Note: the PDK is modified. The flow below ran on IHP SG13G2 with a modified .lib file, in which the cells' delays, pin capacitances and power were randomly rescaled. The results are therefore not those of the original IHP SG13G2. The other PDK files (.lef, .gds, wire RC) are unchanged.

**config.mk**
```make
export PLATFORM = ihp-sg13g2
export DESIGN_NAME = writeback_unit
export DESIGN_NICKNAME = d
export VERILOG_FILES = /design/src/rtl/writeback_unit.sv
export SDC_FILE = /design/constraint.sdc
export NUM_CORES = 1
export LEC_CHECK = 0
export BUFFER_PORTS_ARGS = -buffer_cell sg13g2_buf_2
export CAP_MARGIN = 30
export CORE_MARGIN = 25
export CORE_UTILIZATION = 53
export CTS_CLUSTER_SIZE = 8
export DETAILED_ROUTE_END_ITERATION = 8
export GPL_TIMING_DRIVEN = 0
export LIB_FILES = /design/modified/sg13g2_stdcell_typ_1p20V_25C.lib
export PLACE_DENSITY = 0.86
export REMOVE_ABC_BUFFERS = 1
export SETUP_SLACK_MARGIN = 0.4
export SYNTH_ARGS = -nofsm -noshare
export SYNTH_HDL_FRONTEND = slang
export SYNTH_SLANG_ARGS = --single-unit
```
**constraint.sdc**
```tcl
create_clock -name clk -period 5.78 [get_ports clk]
set_clock_uncertainty 0.15 [all_clocks]
set_input_delay 0.289 -clock clk [delete_from_list [all_inputs] [get_ports clk]]
set_output_delay 0.289 -clock clk [all_outputs]
set_load 0.05 [all_outputs]
```
**src/rtl/writeback_unit.sv**
```systemverilog
// Writeback stage: picks ALU result, link address or extracted load data and drives the regfile port.
// Latency: non-loads 1 cycle after accept; loads 1 cycle after the rd_valid edge. Optional WB_RETIRE_CNT_EN.
// Backpressure: in_ready is low only while a load waits for memory data.
module writeback_unit #(
    parameter int XLEN   = 32,
    parameter int ILEN   = 32,
    parameter int REG_AW = 5,
    parameter int CNT_W  = 64
) (
    input  logic              clk,
    input  logic              rst,
    input  logic              in_valid,
    output logic              in_ready,
    input  logic [ILEN-1:0]   IR,
    input  logic [XLEN-1:0]   PC,
    input  logic [XLEN-1:0]   A,
    input  logic [XLEN-1:0]   RD,
    input  logic              rd_valid,
    output logic              wb_en,
    output logic [REG_AW-1:0] wb_addr,
    output logic [XLEN-1:0]   wb_data,
    output logic              wb_err,
    output logic [CNT_W-1:0]  retired
);
    localparam int OFFW = $clog2(XLEN / 8);
    localparam logic [6:0] OP_LOAD   = 7'b0000011;
    localparam logic [6:0] OP_STORE  = 7'b0100011;
    localparam logic [6:0] OP_BRANCH = 7'b1100011;
    localparam logic [6:0] OP_JAL    = 7'b1101111;
    localparam logic [6:0] OP_JALR   = 7'b1100111;

    typedef enum logic {S_IDLE, S_WAIT_MEM} state_t;

    state_t      r_state;
    logic [2:0]  r_f3;
    logic [4:0]  r_rd;
    logic [2:0]  r_a3;

    logic [6:0]      w_op;
    logic [4:0]      w_rd;
    logic            w_accept;
    logic            w_ld_done;
    logic [XLEN-1:0] w_sh;
    logic [XLEN-1:0] w_ld_data;
    logic            w_ld_bad;
    logic            w_unused;

    assign w_op      = IR[6:0];
    assign w_rd      = IR[11:7];
    assign in_ready  = (r_state == S_IDLE);
    assign w_accept  = in_valid & in_ready;
    assign w_ld_done = (r_state == S_WAIT_MEM) & rd_valid;
    assign w_sh      = RD >> {r_a3[OFFW-1:0], 3'b000};
    assign w_unused  = &{1'b0, IR[ILEN-1:15], A[XLEN-1:3]};

    // The selected lane is shifted down to bit 0 first, so every size extends from the bottom.
    always_comb begin
        w_ld_data = '0;
        w_ld_bad  = 1'b0;
        case (r_f3)
            3'd0: w_ld_data = XLEN'($signed(w_sh[7:0]));
            3'd1: begin
                w_ld_data = XLEN'($signed(w_sh[15:0]));
                w_ld_bad  = r_a3[0];
            end
            3'd2: begin
                w_ld_data = XLEN'($signed(w_sh[31:0]));
                w_ld_bad  = (r_a3[1:0] != 2'b00);
            end
            3'd3: begin
                w_ld_data = w_sh;
                w_ld_bad  = (XLEN != 64) || (r_a3 != 3'b000);
            end
            3'd4: w_ld_data = XLEN'(w_sh[7:0]);
            3'd5: begin
                w_ld_data = XLEN'(w_sh[15:0]);
                w_ld_bad  = r_a3[0];
            end
            3'd6: begin
                w_ld_data = XLEN'(w_sh[31:0]);
                w_ld_bad  = (XLEN != 64) || (r_a3[1:0] != 2'b00);
            end
            default: w_ld_bad = 1'b1;
        endcase
    end

    always_ff @(posedge clk) begin
        if (rst) begin
            r_state <= S_IDLE;
            r_f3    <= '0;
            r_rd    <= '0;
            r_a3    <= '0;
            wb_en   <= 1'b0;
            wb_err  <= 1'b0;
            wb_addr <= '0;
            wb_data <= '0;
        end else begin
            wb_en  <= 1'b0;
            wb_err <= 1'b0;
            case (r_state)
                S_IDLE: begin
                    if (w_accept) begin
                        r_f3 <= IR[14:12];
                        r_rd <= w_rd;
                        r_a3 <= A[2:0];
                        if (w_op == OP_LOAD) begin
                            r_state <= S_WAIT_MEM;
                        end else if (w_op == OP_STORE || w_op == OP_BRANCH) begin
                            wb_addr <= '0;
                            wb_data <= '0;
                        end else begin
                            wb_en   <= (w_rd != 5'd0);
                            wb_addr <= REG_AW'(w_rd);
                            wb_data <= (w_op == OP_JAL || w_op == OP_JALR) ? PC + XLEN'(4) : A;
                        end
                    end
                end
                S_WAIT_MEM: begin
                    if (rd_valid) begin
                        r_state <= S_IDLE;
                        if (w_ld_bad) begin
                            wb_err <= 1'b1;
                        end else begin
                            wb_en   <= (r_rd != 5'd0);
                            wb_addr <= REG_AW'(r_rd);
                            wb_data <= w_ld_data;
                        end
                    end
                end
                default: r_state <= S_IDLE;
            endcase
        end
    end

`ifdef WB_RETIRE_CNT_EN
    logic             w_retire;
    logic [CNT_W-1:0] r_retired;

    assign w_retire = (w_accept & (w_op != OP_LOAD)) | (w_ld_done & ~w_ld_bad);
    assign retired  = r_retired;

    always_ff @(posedge clk) begin
        if (rst) begin
            r_retired <= '0;
        end else if (w_retire) begin
            r_retired <= r_retired + CNT_W'(1);
        end
    end
`else
    assign retired = '0;
`endif

endmodule
```
**ihp-sg13g2_excerpts/config.mk**
```make
# Excerpt of ihp-sg13g2/config.mk
# The design's config.mk overrides what is set with ?=.
export DONT_USE_CELLS += \
sg13g2_lgcp_1 \
sg13g2_sighold \
sg13g2_slgcp_1 \
sg13g2_dfrbp_2
export IO_PLACER_V ?= Metal2
export IO_PLACER_H ?= Metal3
export MIN_ROUTING_LAYER    ?= Metal2
export MAX_ROUTING_LAYER    ?= Metal5
```
**ihp-sg13g2_excerpts/tech.lef**
```lef
# Excerpt of ihp-sg13g2/lef/sg13g2_tech.lef
LAYER Metal1
  TYPE ROUTING ;
  DIRECTION HORIZONTAL ;
  PITCH 0.42 ;
  WIDTH 0.16 ;
END Metal1
LAYER Metal2
  TYPE ROUTING ;
  DIRECTION VERTICAL ;
  PITCH 0.48 ;
  WIDTH 0.20 ;
END Metal2
LAYER Metal3
  TYPE ROUTING ;
  DIRECTION HORIZONTAL ;
  PITCH 0.42 ;
  WIDTH 0.20 ;
END Metal3
LAYER Metal4
  TYPE ROUTING ;
  DIRECTION VERTICAL ;
  PITCH 0.48 ;
  WIDTH 0.20 ;
END Metal4
LAYER Metal5
  TYPE ROUTING ;
  DIRECTION HORIZONTAL ;
  PITCH 0.42 ;
  WIDTH 0.20 ;
END Metal5
# Excerpt of ihp-sg13g2/lef/sg13g2_stdcell.lef
SITE CoreSite
  CLASS CORE ;
  SIZE 0.48 BY 3.78 ;
END CoreSite
```
**ihp-sg13g2_excerpts/setRC.tcl**
```tcl
# Excerpt of ihp-sg13g2/setRC.tcl
# kohm/um and pF/um, for estimates until the routed wires are extracted.
set_layer_rc -layer Metal2 -resistance 2.53519E-03 -capacitance 1.69121E-04
set_layer_rc -layer Metal3 -resistance 1.54329E-03 -capacitance 1.82832E-04
set_layer_rc -layer Metal4 -resistance 6.31424E-04 -capacitance 1.66454E-04
set_layer_rc -layer Metal5 -resistance 6.84051E-04 -capacitance 8.57431E-05
set_wire_rc -signal -resistance 2.07259E-03 -capacitance 1.73072E-04
set_wire_rc -clock -resistance 2.48603E-03 -capacitance 1.44812E-04
```
**ihp-sg13g2_excerpts/modified/cells.lib**
```liberty
/* modified .lib (not the original values) */
/* An excerpt, not the whole library; the values are the modified ones that the flow read. Cells:
   for some kinds of gate, the type with the most instances after synthesis. It also covers part of
   the worst setup path after layout. Some of that path's arcs have their delay table, with only the
   index points near the path's slews and loads. Of an arc's conditions, only those that set its
   delay on the path are kept. Further tables are examples, with their first few index points only.
   Other cells, attributes and tables are omitted. */
/* /design/modified/sg13g2_stdcell_typ_1p20V_25C.lib (modified) */
library (sg13g2_stdcell_typ_1p20V_25C) {
  delay_model : table_lookup;
  capacitive_load_unit (1,pf);
  leakage_power_unit : "1pW";
  time_unit : "1ns";
  voltage_unit : "1V";
  nom_voltage : 1.2;
  power_lut_template (POWER_7x7ds1) {
    variable_1 : input_transition_time;
    variable_2 : total_output_net_capacitance;
  }
  lu_table_template (TIMING_DELAY_7x7ds1) {
    variable_1 : input_net_transition;
    variable_2 : total_output_net_capacitance;
  }
  power_lut_template (passive_POWER_7x1ds1) {
    variable_1 : input_transition_time;
  }
  cell (sg13g2_a21oi_1) {
    area : 9.072;
    cell_leakage_power : 152.254;
    pin (Y) {
      direction : "output";
      function : "!((A1*A2)+B1)";
      internal_power () {
        related_pin : "B1";
        rise_power (POWER_7x7ds1) {
          index_1 ("0.0186, 0.0966");
          index_2 ("0.001, 0.0234");
          values ( \
            "0.00317488, 0.00380834", \
            "0.00309073, 0.00345601" \
          );
        }
      }
    }
    pin (A1) {
      direction : "input";
      capacitance : 0.0029235;
      rise_capacitance : 0.00289634;
      fall_capacitance : 0.00295066;
    }
    pin (A2) {
      direction : "input";
      capacitance : 0.00295801;
      rise_capacitance : 0.00300295;
      fall_capacitance : 0.00291307;
    }
    pin (B1) {
      direction : "input";
      capacitance : 0.00279194;
      rise_capacitance : 0.00286034;
      fall_capacitance : 0.00272356;
    }
  }
  cell (sg13g2_a221oi_1) {
    area : 14.5152;
    pin (Y) {
      direction : "output";
      function : "!((A1*A2)+(B1*B2)+C1)";
      timing () {
        related_pin : "B2";
        timing_sense : negative_unate;
        timing_type : combinational;
        when : "(A1 * !A2 * B1 * !C1)";
        cell_rise (TIMING_DELAY_7x7ds1) {
          index_1 ("0.0186, 0.0966");
          index_2 ("0.001, 0.0234");
          values ( \
            "0.144904, 0.414315", \
            "0.18396, 0.455747" \
          );
        }
      }
    }
    pin (A1) {
      direction : "input";
      capacitance : 0.00287755;
      rise_capacitance : 0.00285301;
      fall_capacitance : 0.00290209;
    }
    pin (A2) {
      direction : "input";
      capacitance : 0.0029124;
      rise_capacitance : 0.00295924;
      fall_capacitance : 0.00286556;
    }
    pin (B1) {
      direction : "input";
      capacitance : 0.00283679;
      rise_capacitance : 0.00282872;
      fall_capacitance : 0.00284486;
    }
    pin (B2) {
      direction : "input";
      capacitance : 0.00292997;
      rise_capacitance : 0.00299269;
      fall_capacitance : 0.00286726;
    }
    pin (C1) {
      direction : "input";
      capacitance : 0.00277022;
      rise_capacitance : 0.00284537;
      fall_capacitance : 0.00269508;
    }
  }
  cell (sg13g2_and2_1) {
    area : 9.072;
    cell_leakage_power : 158.251;
    pin (X) {
      direction : "output";
      function : "(A*B)";
      timing () {
        related_pin : "B";
        timing_sense : positive_unate;
        timing_type : combinational;
        cell_fall (TIMING_DELAY_7x7ds1) {
          index_1 ("0.0186, 0.0966, 0.174");
          index_2 ("0.001, 0.0234");
          values ( \
            "0.124733, 0.239469", \
            "0.197653, 0.314685", \
            "0.24535, 0.365118" \
          );
        }
      }
    }
    pin (A) {
      direction : "input";
      capacitance : 0.00266969;
      rise_capacitance : 0.00267159;
      fall_capacitance : 0.00266778;
    }
    pin (B) {
      direction : "input";
      capacitance : 0.00266293;
      rise_capacitance : 0.00271897;
      fall_capacitance : 0.00260688;
    }
  }
  cell (sg13g2_buf_1) {
    area : 7.2576;
    cell_leakage_power : 131.277;
    pin (X) {
      direction : "output";
      function : "A";
      timing () {
        related_pin : "A";
        timing_sense : positive_unate;
        timing_type : combinational;
        cell_rise (TIMING_DELAY_7x7ds1) {
          index_1 ("0.0186, 0.0966, 0.174, 0.3294");
          index_2 ("0.001, 0.0234, 0.039");
          values ( \
            "0.0755454, 0.175279, 0.241514", \
            "0.126121, 0.226827, 0.29317", \
            "0.157758, 0.259584, 0.325801", \
            "0.20202, 0.30811, 0.374203" \
          );
        }
      }
      internal_power () {
        related_pin : "A";
        rise_power (POWER_7x7ds1) {
          index_1 ("0.0186, 0.0966");
          index_2 ("0.001, 0.0234");
          values ( \
            "0.00611443, 0.00655313", \
            "0.00582406, 0.00618365" \
          );
        }
      }
    }
    pin (A) {
      direction : "input";
      capacitance : 0.00230866;
      rise_capacitance : 0.00233858;
      fall_capacitance : 0.00227873;
    }
  }
  cell (sg13g2_dfrbpq_1) {
    area : 48.9888;
    cell_leakage_power : 791.3;
    pin (Q) {
      direction : "output";
      function : "IQ";
      timing () {
        related_pin : "CLK";
        timing_sense : non_unate;
        timing_type : rising_edge;
        cell_fall (TIMING_DELAY_7x7ds1) {
          index_1 ("0.0186, 0.0966, 0.174");
          index_2 ("0.001, 0.0234");
          values ( \
            "0.231428, 0.313677", \
            "0.287841, 0.370279", \
            "0.325766, 0.40816" \
          );
        }
      }
    }
    pin (CLK) {
      direction : "input";
      capacitance : 0.0026312;
      rise_capacitance : 0.00282088;
      fall_capacitance : 0.00240989;
      internal_power () {
        rise_power (passive_POWER_7x1ds1) {
          index_1 ("0.0186, 0.0966");
          values ( \
            "0.00994212, 0.00959445" \
          );
        }
      }
    }
    pin (D) {
      direction : "input";
      capacitance : 0.00134864;
      rise_capacitance : 0.00133905;
      fall_capacitance : 0.00135823;
    }
    pin (RESET_B) {
      direction : "input";
      capacitance : 0.00483233;
      rise_capacitance : 0.00484176;
      fall_capacitance : 0.00482446;
    }
    ff (IQ,IQN) {
      clear : "RESET_B'";
      clocked_on : "CLK";
      next_state : "D";
    }
  }
  cell (sg13g2_inv_1) {
    area : 5.4432;
    cell_leakage_power : 66.7834;
    pin (Y) {
      direction : "output";
      function : "!(A)";
      timing () {
        related_pin : "A";
        timing_sense : negative_unate;
        timing_type : combinational;
        cell_rise (TIMING_DELAY_7x7ds1) {
          index_1 ("0.0966, 0.174");
          index_2 ("0.001, 0.0234, 0.039");
          values ( \
            "0.0585551, 0.187247, 0.253343", \
            "0.0727052, 0.236714, 0.310518" \
          );
        }
      }
    }
    pin (A) {
      direction : "input";
      capacitance : 0.00309685;
      rise_capacitance : 0.00315274;
      fall_capacitance : 0.00304097;
    }
  }
  cell (sg13g2_mux2_1) {
    area : 18.144;
    cell_leakage_power : 300.534;
    pin (X) {
      direction : "output";
      function : "(!S*A0)+(S*A1)";
      timing () {
        related_pin : "A0";
        timing_sense : positive_unate;
        timing_type : combinational;
        cell_rise (TIMING_DELAY_7x7ds1) {
          index_1 ("0.0186, 0.0966");
          index_2 ("0.001, 0.0234");
          values ( \
            "0.0878716, 0.166418", \
            "0.127371, 0.206288" \
          );
        }
      }
    }
    pin (A0) {
      direction : "input";
      capacitance : 0.00230786;
      rise_capacitance : 0.0023431;
      fall_capacitance : 0.00227261;
    }
    pin (A1) {
      direction : "input";
      capacitance : 0.00239423;
      rise_capacitance : 0.00242933;
      fall_capacitance : 0.00235913;
    }
    pin (S) {
      direction : "input";
      capacitance : 0.00419176;
      rise_capacitance : 0.00423017;
      fall_capacitance : 0.00415334;
    }
  }
  cell (sg13g2_nand2_1) {
    area : 7.2576;
    cell_leakage_power : 112.931;
    pin (Y) {
      direction : "output";
      function : "!(A*B)";
      timing () {
        related_pin : "A";
        timing_sense : negative_unate;
        timing_type : combinational;
        cell_rise (TIMING_DELAY_7x7ds1) {
          index_1 ("0.0186, 0.0966");
          index_2 ("0.001, 0.0234, 0.039");
          values ( \
            "0.027716, 0.10597, 0.158717", \
            "0.0533208, 0.158006, 0.212635" \
          );
        }
      }
    }
    pin (A) {
      direction : "input";
      capacitance : 0.0026262;
      rise_capacitance : 0.00266415;
      fall_capacitance : 0.00258824;
    }
    pin (B) {
      direction : "input";
      capacitance : 0.00271009;
      rise_capacitance : 0.00281739;
      fall_capacitance : 0.00260278;
    }
  }
  cell (sg13g2_nor2_1) {
    area : 7.2576;
    cell_leakage_power : 122.727;
    pin (Y) {
      direction : "output";
      function : "!(A+B)";
    }
    pin (A) {
      direction : "input";
      capacitance : 0.00237173;
      rise_capacitance : 0.0023495;
      fall_capacitance : 0.00239396;
    }
    pin (B) {
      direction : "input";
      capacitance : 0.00227687;
      rise_capacitance : 0.00233436;
      fall_capacitance : 0.00221937;
    }
  }
  cell (sg13g2_nor4_1) {
    area : 10.8864;
    pin (Y) {
      direction : "output";
      function : "!(A+B+C+D)";
      timing () {
        related_pin : "C";
        timing_sense : negative_unate;
        timing_type : combinational;
        cell_rise (TIMING_DELAY_7x7ds1) {
          index_1 ("0.0186, 0.0966");
          index_2 ("0.001, 0.0234, 0.039");
          values ( \
            "0.13766, 0.514013, 0.772483", \
            "0.171408, 0.550446, 0.809811" \
          );
        }
      }
    }
    pin (A) {
      direction : "input";
      capacitance : 0.00232966;
      rise_capacitance : 0.00230287;
      fall_capacitance : 0.00235645;
    }
    pin (B) {
      direction : "input";
      capacitance : 0.00234234;
      rise_capacitance : 0.00233522;
      fall_capacitance : 0.00234945;
    }
    pin (C) {
      direction : "input";
      capacitance : 0.00231842;
      rise_capacitance : 0.00232921;
      fall_capacitance : 0.00230761;
    }
    pin (D) {
      direction : "input";
      capacitance : 0.00220942;
      rise_capacitance : 0.00228108;
      fall_capacitance : 0.00213777;
    }
  }
  cell (sg13g2_o21ai_1) {
    area : 9.072;
    cell_leakage_power : 181.095;
    pin (Y) {
      direction : "output";
      function : "!((A1+A2)*B1)";
      timing () {
        related_pin : "A1";
        timing_sense : negative_unate;
        timing_type : combinational;
        cell_fall (TIMING_DELAY_7x7ds1) {
          index_1 ("0.174, 0.3294");
          index_2 ("0.001, 0.0234");
          values ( \
            "0.107863, 0.247558", \
            "0.133764, 0.305459" \
          );
        }
      }
    }
    pin (A1) {
      direction : "input";
      capacitance : 0.00364127;
      rise_capacitance : 0.00374131;
      fall_capacitance : 0.00354123;
    }
    pin (A2) {
      direction : "input";
      capacitance : 0.00360785;
      rise_capacitance : 0.00380974;
      fall_capacitance : 0.00340595;
    }
    pin (B1) {
      direction : "input";
      capacitance : 0.0034664;
      rise_capacitance : 0.00356359;
      fall_capacitance : 0.00336921;
    }
  }
  cell (sg13g2_or2_1) {
    area : 9.072;
    cell_leakage_power : 106.852;
    pin (X) {
      direction : "output";
      function : "(A+B)";
      timing () {
        related_pin : "A";
        timing_sense : positive_unate;
        timing_type : combinational;
        cell_rise (TIMING_DELAY_7x7ds1) {
          index_1 ("0.0186, 0.0966, 0.174");
          index_2 ("0.001, 0.0234, 0.039");
          values ( \
            "0.0800407, 0.173724, 0.235399", \
            "0.132813, 0.22724, 0.28899", \
            "0.166846, 0.262507, 0.324199" \
          );
        }
      }
    }
    pin (A) {
      direction : "input";
      capacitance : 0.0025675;
      rise_capacitance : 0.00255767;
      fall_capacitance : 0.00257732;
    }
    pin (B) {
      direction : "input";
      capacitance : 0.002389;
      rise_capacitance : 0.00244292;
      fall_capacitance : 0.00233508;
    }
  }
  cell (sg13g2_tiehi) {
    area : 7.2576;
    cell_leakage_power : 79.5506;
    pin (L_HI) {
      direction : "output";
      function : "1";
    }
  }
  cell (sg13g2_xor2_1) {
    area : 14.5152;
    cell_leakage_power : 221.78;
    pin (X) {
      direction : "output";
      function : "(A^B)";
      timing () {
        related_pin : "A";
        timing_sense : non_unate;
        timing_type : combinational;
        cell_rise (TIMING_DELAY_7x7ds1) {
          index_1 ("0.0186, 0.0966");
          index_2 ("0.001, 0.0234, 0.039");
          values ( \
            "0.0927874, 0.301254, 0.444032", \
            "0.137997, 0.353552, 0.496795" \
          );
        }
      }
    }
    pin (A) {
      direction : "input";
      capacitance : 0.00568782;
      rise_capacitance : 0.00575551;
      fall_capacitance : 0.00562011;
    }
    pin (B) {
      direction : "input";
      capacitance : 0.00508425;
      rise_capacitance : 0.0051646;
      fall_capacitance : 0.00500391;
    }
  }
}
```
# results with the modified .lib
; ---- After elaboration in Yosys (flattened, before gate mapping)
; Cells that the tools add are included.
[totals]
out_inout_bits = 104
regBits = 50
[op_classes]
n_eq_ne = 15
add_sub_neg = 1
n_bitwise = 3
mux = 26
n_shift = 1
reduce_logical = 12
[op_table]
columns = op, n
row1 = $mux W32, 6
row2 = $pmux W32 S5, 1
row3 = $pmux W32 S2, 1
row4 = $add A32 B3 Y32 const B, 1
row5 = $shr A32 B5 Y32, 1
row6 = $mux W5, 5
row7 = $eq A7 B7 Y1 const B, 3
row8 = $pmux W5 S2, 1
row9 = $reduce_bool A5 Y1, 2
row10 = $eq A3 B3 Y1 const B, 3
row11 = $mux W1, 9
row12 = $eq A7 B2 Y1 const B, 1
row13 = $eq A7 B6 Y1 const B, 1
row14 = $eq A3 B2 Y1 const B, 2
row15 = $ne A2 B2 Y1 const B, 3
row16 = $reduce_or A3 Y1, 2
row17 = $pmux W1 S2, 2
row18 = $reduce_and A4 Y1, 1
row19 = $reduce_or A2 Y1, 2
row20 = $eq A3 B1 Y1 const B, 1
row21 = $logic_not A3 Y1, 1
row22 = $pmux W1 S3, 1
row23 = $logic_or A1 B1 Y1, 2
row24 = $ne A2 B1 Y1 const B, 1
row25 = 4 further kinds, 5

; ---- Depth between registers and ports, before layout
[depth]
word_depth = 7
depth_mapped = 9
depth_no_buf = 6

; ---- Least setup slack after synthesis
; Ideal clock, no wire load.
[synth_timing]
path_kind = input -> register
start = input PC[9]
end = register wb_data[16]
path_buffers = 2
arrival_ps = 1988
slack_ps = 3439
cell_stages = 8
required_ps = 5427
setup_time_ps = 203
cell_sequence = and4_1 buf_8 and4_1 buf_8 and4_1 a221oi_1 a221oi_1 nor3_1
[synth_via]
elab_chain_cells = 6
[synth_lines]
columns = item, line_no
row1 = "start, declared", 15  ; input logic [XLEN-1:0] PC,
row2 = $add A32 B3 Y32, 114  ; wb_data <= (w_op == OP_JAL || w_op == OP_JALR) ? PC + XLEN'(4) : A;
row3 = $mux W32, 114
row4 = $mux W32, 108  ; end else if (w_op == OP_STORE || w_op == OP_BRANCH) begin
row5 = $mux W32, 106  ; if (w_op == OP_LOAD) begin
row6 = $mux W32, 102  ; if (w_accept) begin
row7 = $pmux W32 S2, 100  ; case (r_state)
row8 = "end signal, assigned", 114
row9 = "end signal, assigned", 126  ; wb_data <= w_ld_data;
row10 = "end, declared", 21  ; output logic [XLEN-1:0] wb_data,
; Every way passes these cells. The select of a mux whose other input is x is not followed.
; A chain may end at the register's enable or synchronous reset.

; ---- Final worst setup path
[layout_timing]
start = register r_a3[0]
end = register wb_data[22]
[layout_via]
elab_chain_cells = 5
elab_cells_between_ends = 9
classes_between = eq/ne: 1 / shift: 1 / mux: 5 / reduce/logical: 2
[layout_lines]
columns = item, line_no
row1 = "start, declared", 37  ; logic [2:0] r_a3;
row2 = "start signal, assigned", 105  ; r_a3 <= A[2:0];
row3 = $shr A32 B5 Y32, 53  ; assign w_sh = RD >> {r_a3[OFFW-1:0], 3'b000};
row4 = $pmux W32 S5, 60  ; case (r_f3)
row5 = $mux W32, 121  ; if (w_ld_bad) begin
row6 = $mux W32, 119  ; if (rd_valid) begin
row7 = $pmux W32 S2, 100
; Several ways; a longest one is shown, not always the timed one. The select of a mux whose other input is x is not followed.

; ---- Cells and area after synthesis, for the excerpt's cell types
[synth_cells_by_type]
columns = cell, n, area_um2
row1 = buf_1, 97, 704.0
row2 = dfrbpq_1, 50, 2449.4
row3 = nand2_1, 49, 355.6
row4 = nor2_1, 47, 341.1
row5 = a21oi_1, 45, 408.2
row6 = o21ai_1, 42, 381.0
row7 = a221oi_1, 40, 580.6
row8 = inv_1, 23, 125.2
row9 = and2_1, 18, 163.3
row10 = xor2_1, 15, 217.7
row11 = mux2_1, 12, 217.7
row12 = or2_1, 6, 54.4
row13 = nor4_1, 3, 32.7
row14 = tiehi, 1, 7.3
row15 = other types (17), 148, 1616.3
row16 = total, 596, 7654.6

; ---- Worst setup path after layout, arc by arc
; Extracted parasitics: loads include the wires, and delays are computed at the effective capacitance, not at the whole load.
[layout_path_start]
path_kind = register -> register
launch_clk_at_ns = 0.3779
[layout_arcs]
columns = cell, pins, edges, wire_delay_in_ns, in_slew_ns, fanout, load_pF, cell_delay_ns, out_arrival_ns
row1 = dfrbpq_1, CLK->Q, rise->fall, 0.0000, 0.0775, 3, 0.0139, 0.3213, 0.6992
row2 = buf_1, A->X, fall->fall, 0.0002, 0.0762, 8, 0.0384, 0.2533, 0.9528
row3 = buf_1, A->X, fall->fall, 0.0003, 0.1886, 8, 0.0333, 0.2865, 1.2396
row4 = inv_1, A->Y, fall->rise, 0.0004, 0.1670, 2, 0.0079, 0.1211, 1.3610
row5 = buf_1, A->X, rise->rise, 0.0001, 0.0948, 4, 0.0199, 0.2096, 1.5707
row6 = buf_1, A->X, rise->rise, 0.0001, 0.1353, 8, 0.0390, 0.3091, 1.8799
row7 = nor3_1, A->Y, rise->fall, 0.0003, 0.2494, 1, 0.0031, 0.1397, 2.0199
row8 = nor4_1, C->Y, fall->rise, 0.0000, 0.0936, 1, 0.0047, 0.2330, 2.2529
row9 = buf_1, A->X, rise->rise, 0.0001, 0.2016, 6, 0.0277, 0.2860, 2.5389
row10 = buf_1, A->X, rise->rise, 0.0006, 0.1818, 8, 0.0335, 0.3046, 2.8442
row11 = o21ai_1, A1->Y, rise->fall, 0.0007, 0.2170, 1, 0.0052, 0.1428, 2.9876
row12 = and2_1, B->X, fall->fall, 0.0000, 0.0923, 1, 0.0051, 0.2150, 3.2028
row13 = a221oi_1, B2->Y, fall->rise, 0.0001, 0.0651, 1, 0.0052, 0.2195, 3.4224
[layout_capture]
arrival_ns = 3.4224
required_ns = 5.7757
slack_ns = 2.3533

# results with the modified .lib
==> metrics.csv <==
metric,value,unit
synth_area_leader_cell,dfrbpq_1,
cts_resized,0,
overflow,0,
nWellTaps,0,
start_util,54.7,%
grt_pass1_wl,34900,µm
dr_wl_metal4,1370,µm
gp_congestion,0.605,
rsz0062_at_grt,false,
avgSynthCellArea,12.8,µm²
fin_crit_sh,59.3,%
crit_top_cell,buf_1,
drt_iter0_drc,498,
grt_usage,10.9,%
synth_area_leaders,"dfrbpq_1 32%, buf_1 9.2%, a221oi_1 7.6%, a21oi_1 5.3%, o21ai_1 5.0%",
wl_per_cell,29.5,µm
clock_path_buffers,2,
grt_pass1_vias,4780,
port_buffers,154,
place_ws,2.53,ns
diodes,0,
cp-endpoint,wb_data[22]$_SDFFE_PP0P_,
path_max_fanout,8,
antenna_left,0,
syn_area,7650,µm²
start_kind,register,
r2r.worst_path.cells,12,
cts.sinks,50,
worst_slack,2.35,ns
hpwl,20800,µm
maxSlewHeadroom,72.6,%
grt_max_degree,9,
nFillCells,748,
topRoutingLayerUsed,Metal5,
hold_slack,0.0213,ns
root_buffer,buf_4,
synth_top_area_share,32.0,%
crit_start,r_a3[0]$_SDFFE_PP0P_,
min_path_cells,3,
drc,0,
clk_pin_slew_worst_paths,0.08,ns
hp-class,primary input to register,
cts_tree,done,
die_area,29000,µm²
core.rowCount,31,
ios,236,
fp.coreArea,14000,µm²
syn-instance-count,596,
cts_buffers,9,
maxSlewViolCount,0,
synth_warnings,1,
cap_violations,0,
reg2reg_from,r_a3[0]$_SDFFE_PP0P_,
wirelength,24500,µm
vias,4947,
setup_violations,0,
powerDensity,87.8,nW/µm²
metal2_length,11900,µm
irDropWorstVdd,1.32,mV
worstMarginPinSlew,0.686,ns
insertion_delay,0.39,ns
finalSetupTns,0,ns
status,"finished, final reports clean",
postCtsSetupBuffers,0,
min-delay-start,IR[10],
slowest_delay,0.32,ns
finalHoldViolations,0,
path_cells,"buf_1, buf_1, inv_1, buf_1, buf_1, nor3_1, nor4_1, buf_1, buf_1, o21ai_1, and2_1, a221oi_1",
yosysSeqAreaShare,32.0,%
synth_seq_cells,50,
via_per_inst,5.96,
critical_path_class,register to register,
slowest_stage,dfrbpq_1,
leakagePower,422,nW
drv_fanout,0,
critPathRequiredTime,5.78,ns
dieWidth,170,µm
syn2layout_area_growth,26.7,%
timing.rr.end,wb_data[22]$_SDFFE_PP0P_,
antenna_found_initial,0,
ctsHoldBuffers,3,
drive_gt1_share,20.6,%
crit_arrival,3.42,ns
rrSetupSlack,2.35,ns
max_freq,292,MHz
dr_wl_metal3,11200,µm
finalCriticalPeriod,3.43,ns
htree_levels,3,
crit_path_end_kind,register,
fp.dieH,170,µm
dr.pass1.iters,5,
ys_types,31,
nets,958,
[stage by stage]
step	cell area (µm²)	power, W	std cells	util [%]
after floorplan	7560	0.000604	593	-
after global placement	8950	0.000675	747	63.9
final	9700	0.000851	830	69.2
after detailed placement	9400	0.000682	808	67.1
after global routing	9700	0.000883	830	69.2
after CTS	9630	0.000843	826	68.8
[synthesized netlist by cell type]
master and n:
nand4_1 10, a21oi_1 45, inv_1 23, tielo 1, o21ai_1 42, tiehi 1, nor3_2 1, and4_1 8
xnor2_1 9, nor2b_1 11, and2_1 18, or4_1 1, nor2_1 47, nand3_1 17, dfrbpq_1 50, a221oi_1 40
or2_1 6, or3_1 2, nor4_1 3, buf_2 15, nand3b_1 4, mux2_1 12, a22oi_1 10, buf_1 97
xor2_1 15, a21o_1 18, buf_8 3, and3_2 1, nand2b_1 4, nor3_1 33, nand2_1 49
[final cells by class]
cell class              count  area, µm²  area share (%)
clock buffers              15        185            1.91
inverters                  23        125            1.29
multi-input cells         406       4150            42.9
flip-flops and latches     50       2450            25.3
tie cells                 114        827            8.53
repair buffers            222       1950            20.2
[how the worst min path moves through the flow]
stage	slack, ns	end
floorplan	0.22	r_a3[0]$_SDFFE_PP0P_
global placement	0.29	wb_data[20]$_SDFFE_PP0P_
detailed placement	0.30	wb_data[6]$_SDFFE_PP0P_
CTS	0.006	r_rd[1]$_SDFFE_PP0P_
global route	0.006	r_rd[0]$_SDFFE_PP0P_
finish	0.02	r_rd[3]$_SDFFE_PP0P_
[cell usage in the layout (no fill, tap or decap), drive strengths merged, types with 15 or more instances in the layout]
cell type / netlist / final
buf: 115 / 230
tielo: 1 / 64
dfrbpq: 50 / 50
tiehi: 1 / 50
nand2: 49 / 49
nor2: 47 / 47
a21oi: 45 / 45
o21ai: 42 / 42
a221oi: 40 / 40
nor3: 34 / 34
inv: 23 / 23
a21o: 18 / 18
and2: 18 / 18
nand3: 17 / 17
xor2: 15 / 15
[where the power goes]
part           switching [W]  internal, W
Clock              0.0000862    0.0000821
Sequential        0.00000761     0.000438
Combinational       0.000153    0.0000845
[cell families (layout without fill, tap and decap cells)]
| logic type | Yosys count | after routing | share of synthesized area (%) |
|---|---|---|---|
| other | 2 | 114 | 0.190 |
| AND/OR/NAND/NOR | 215 | 215 | 24.6 |
| XOR/XNOR | 24 | 24 | 4.55 |
| buffers and inverters | 138 | 260 | 13.5 |
| flip-flops | 50 | 50 | 32.0 |
| multiplexers | 12 | 12 | 2.84 |
| AO/OA/AOI/OAI | 155 | 155 | 22.3 |
[registers in the layout, summed over array words and instances, names as in the netlist]
name / flops
wb_data: 32
r_rd: 5
wb_addr: 5
r_f3: 3
r_a3: 2
r_state: 1
wb_en: 1
wb_err: 1
[layer usage]
metal / global-route usage (%) / up-vias
Metal1: - / 2418
Metal2: 26.3 / 2269
Metal3: 17.8 / 256
Metal4: 0.735 / 4
Metal5: 0 / -
[critical path, delay by kind of cell (launching register included)]
family / cells / cell delay [ns]
AO/OA/AOI/OAI: 2 / 0.36
buffers and inverters: 7 / 1.77
flip-flops: 1 / 0.32
AND/OR/NAND/NOR: 3 / 0.59
(Power assumes the default switching activity.)
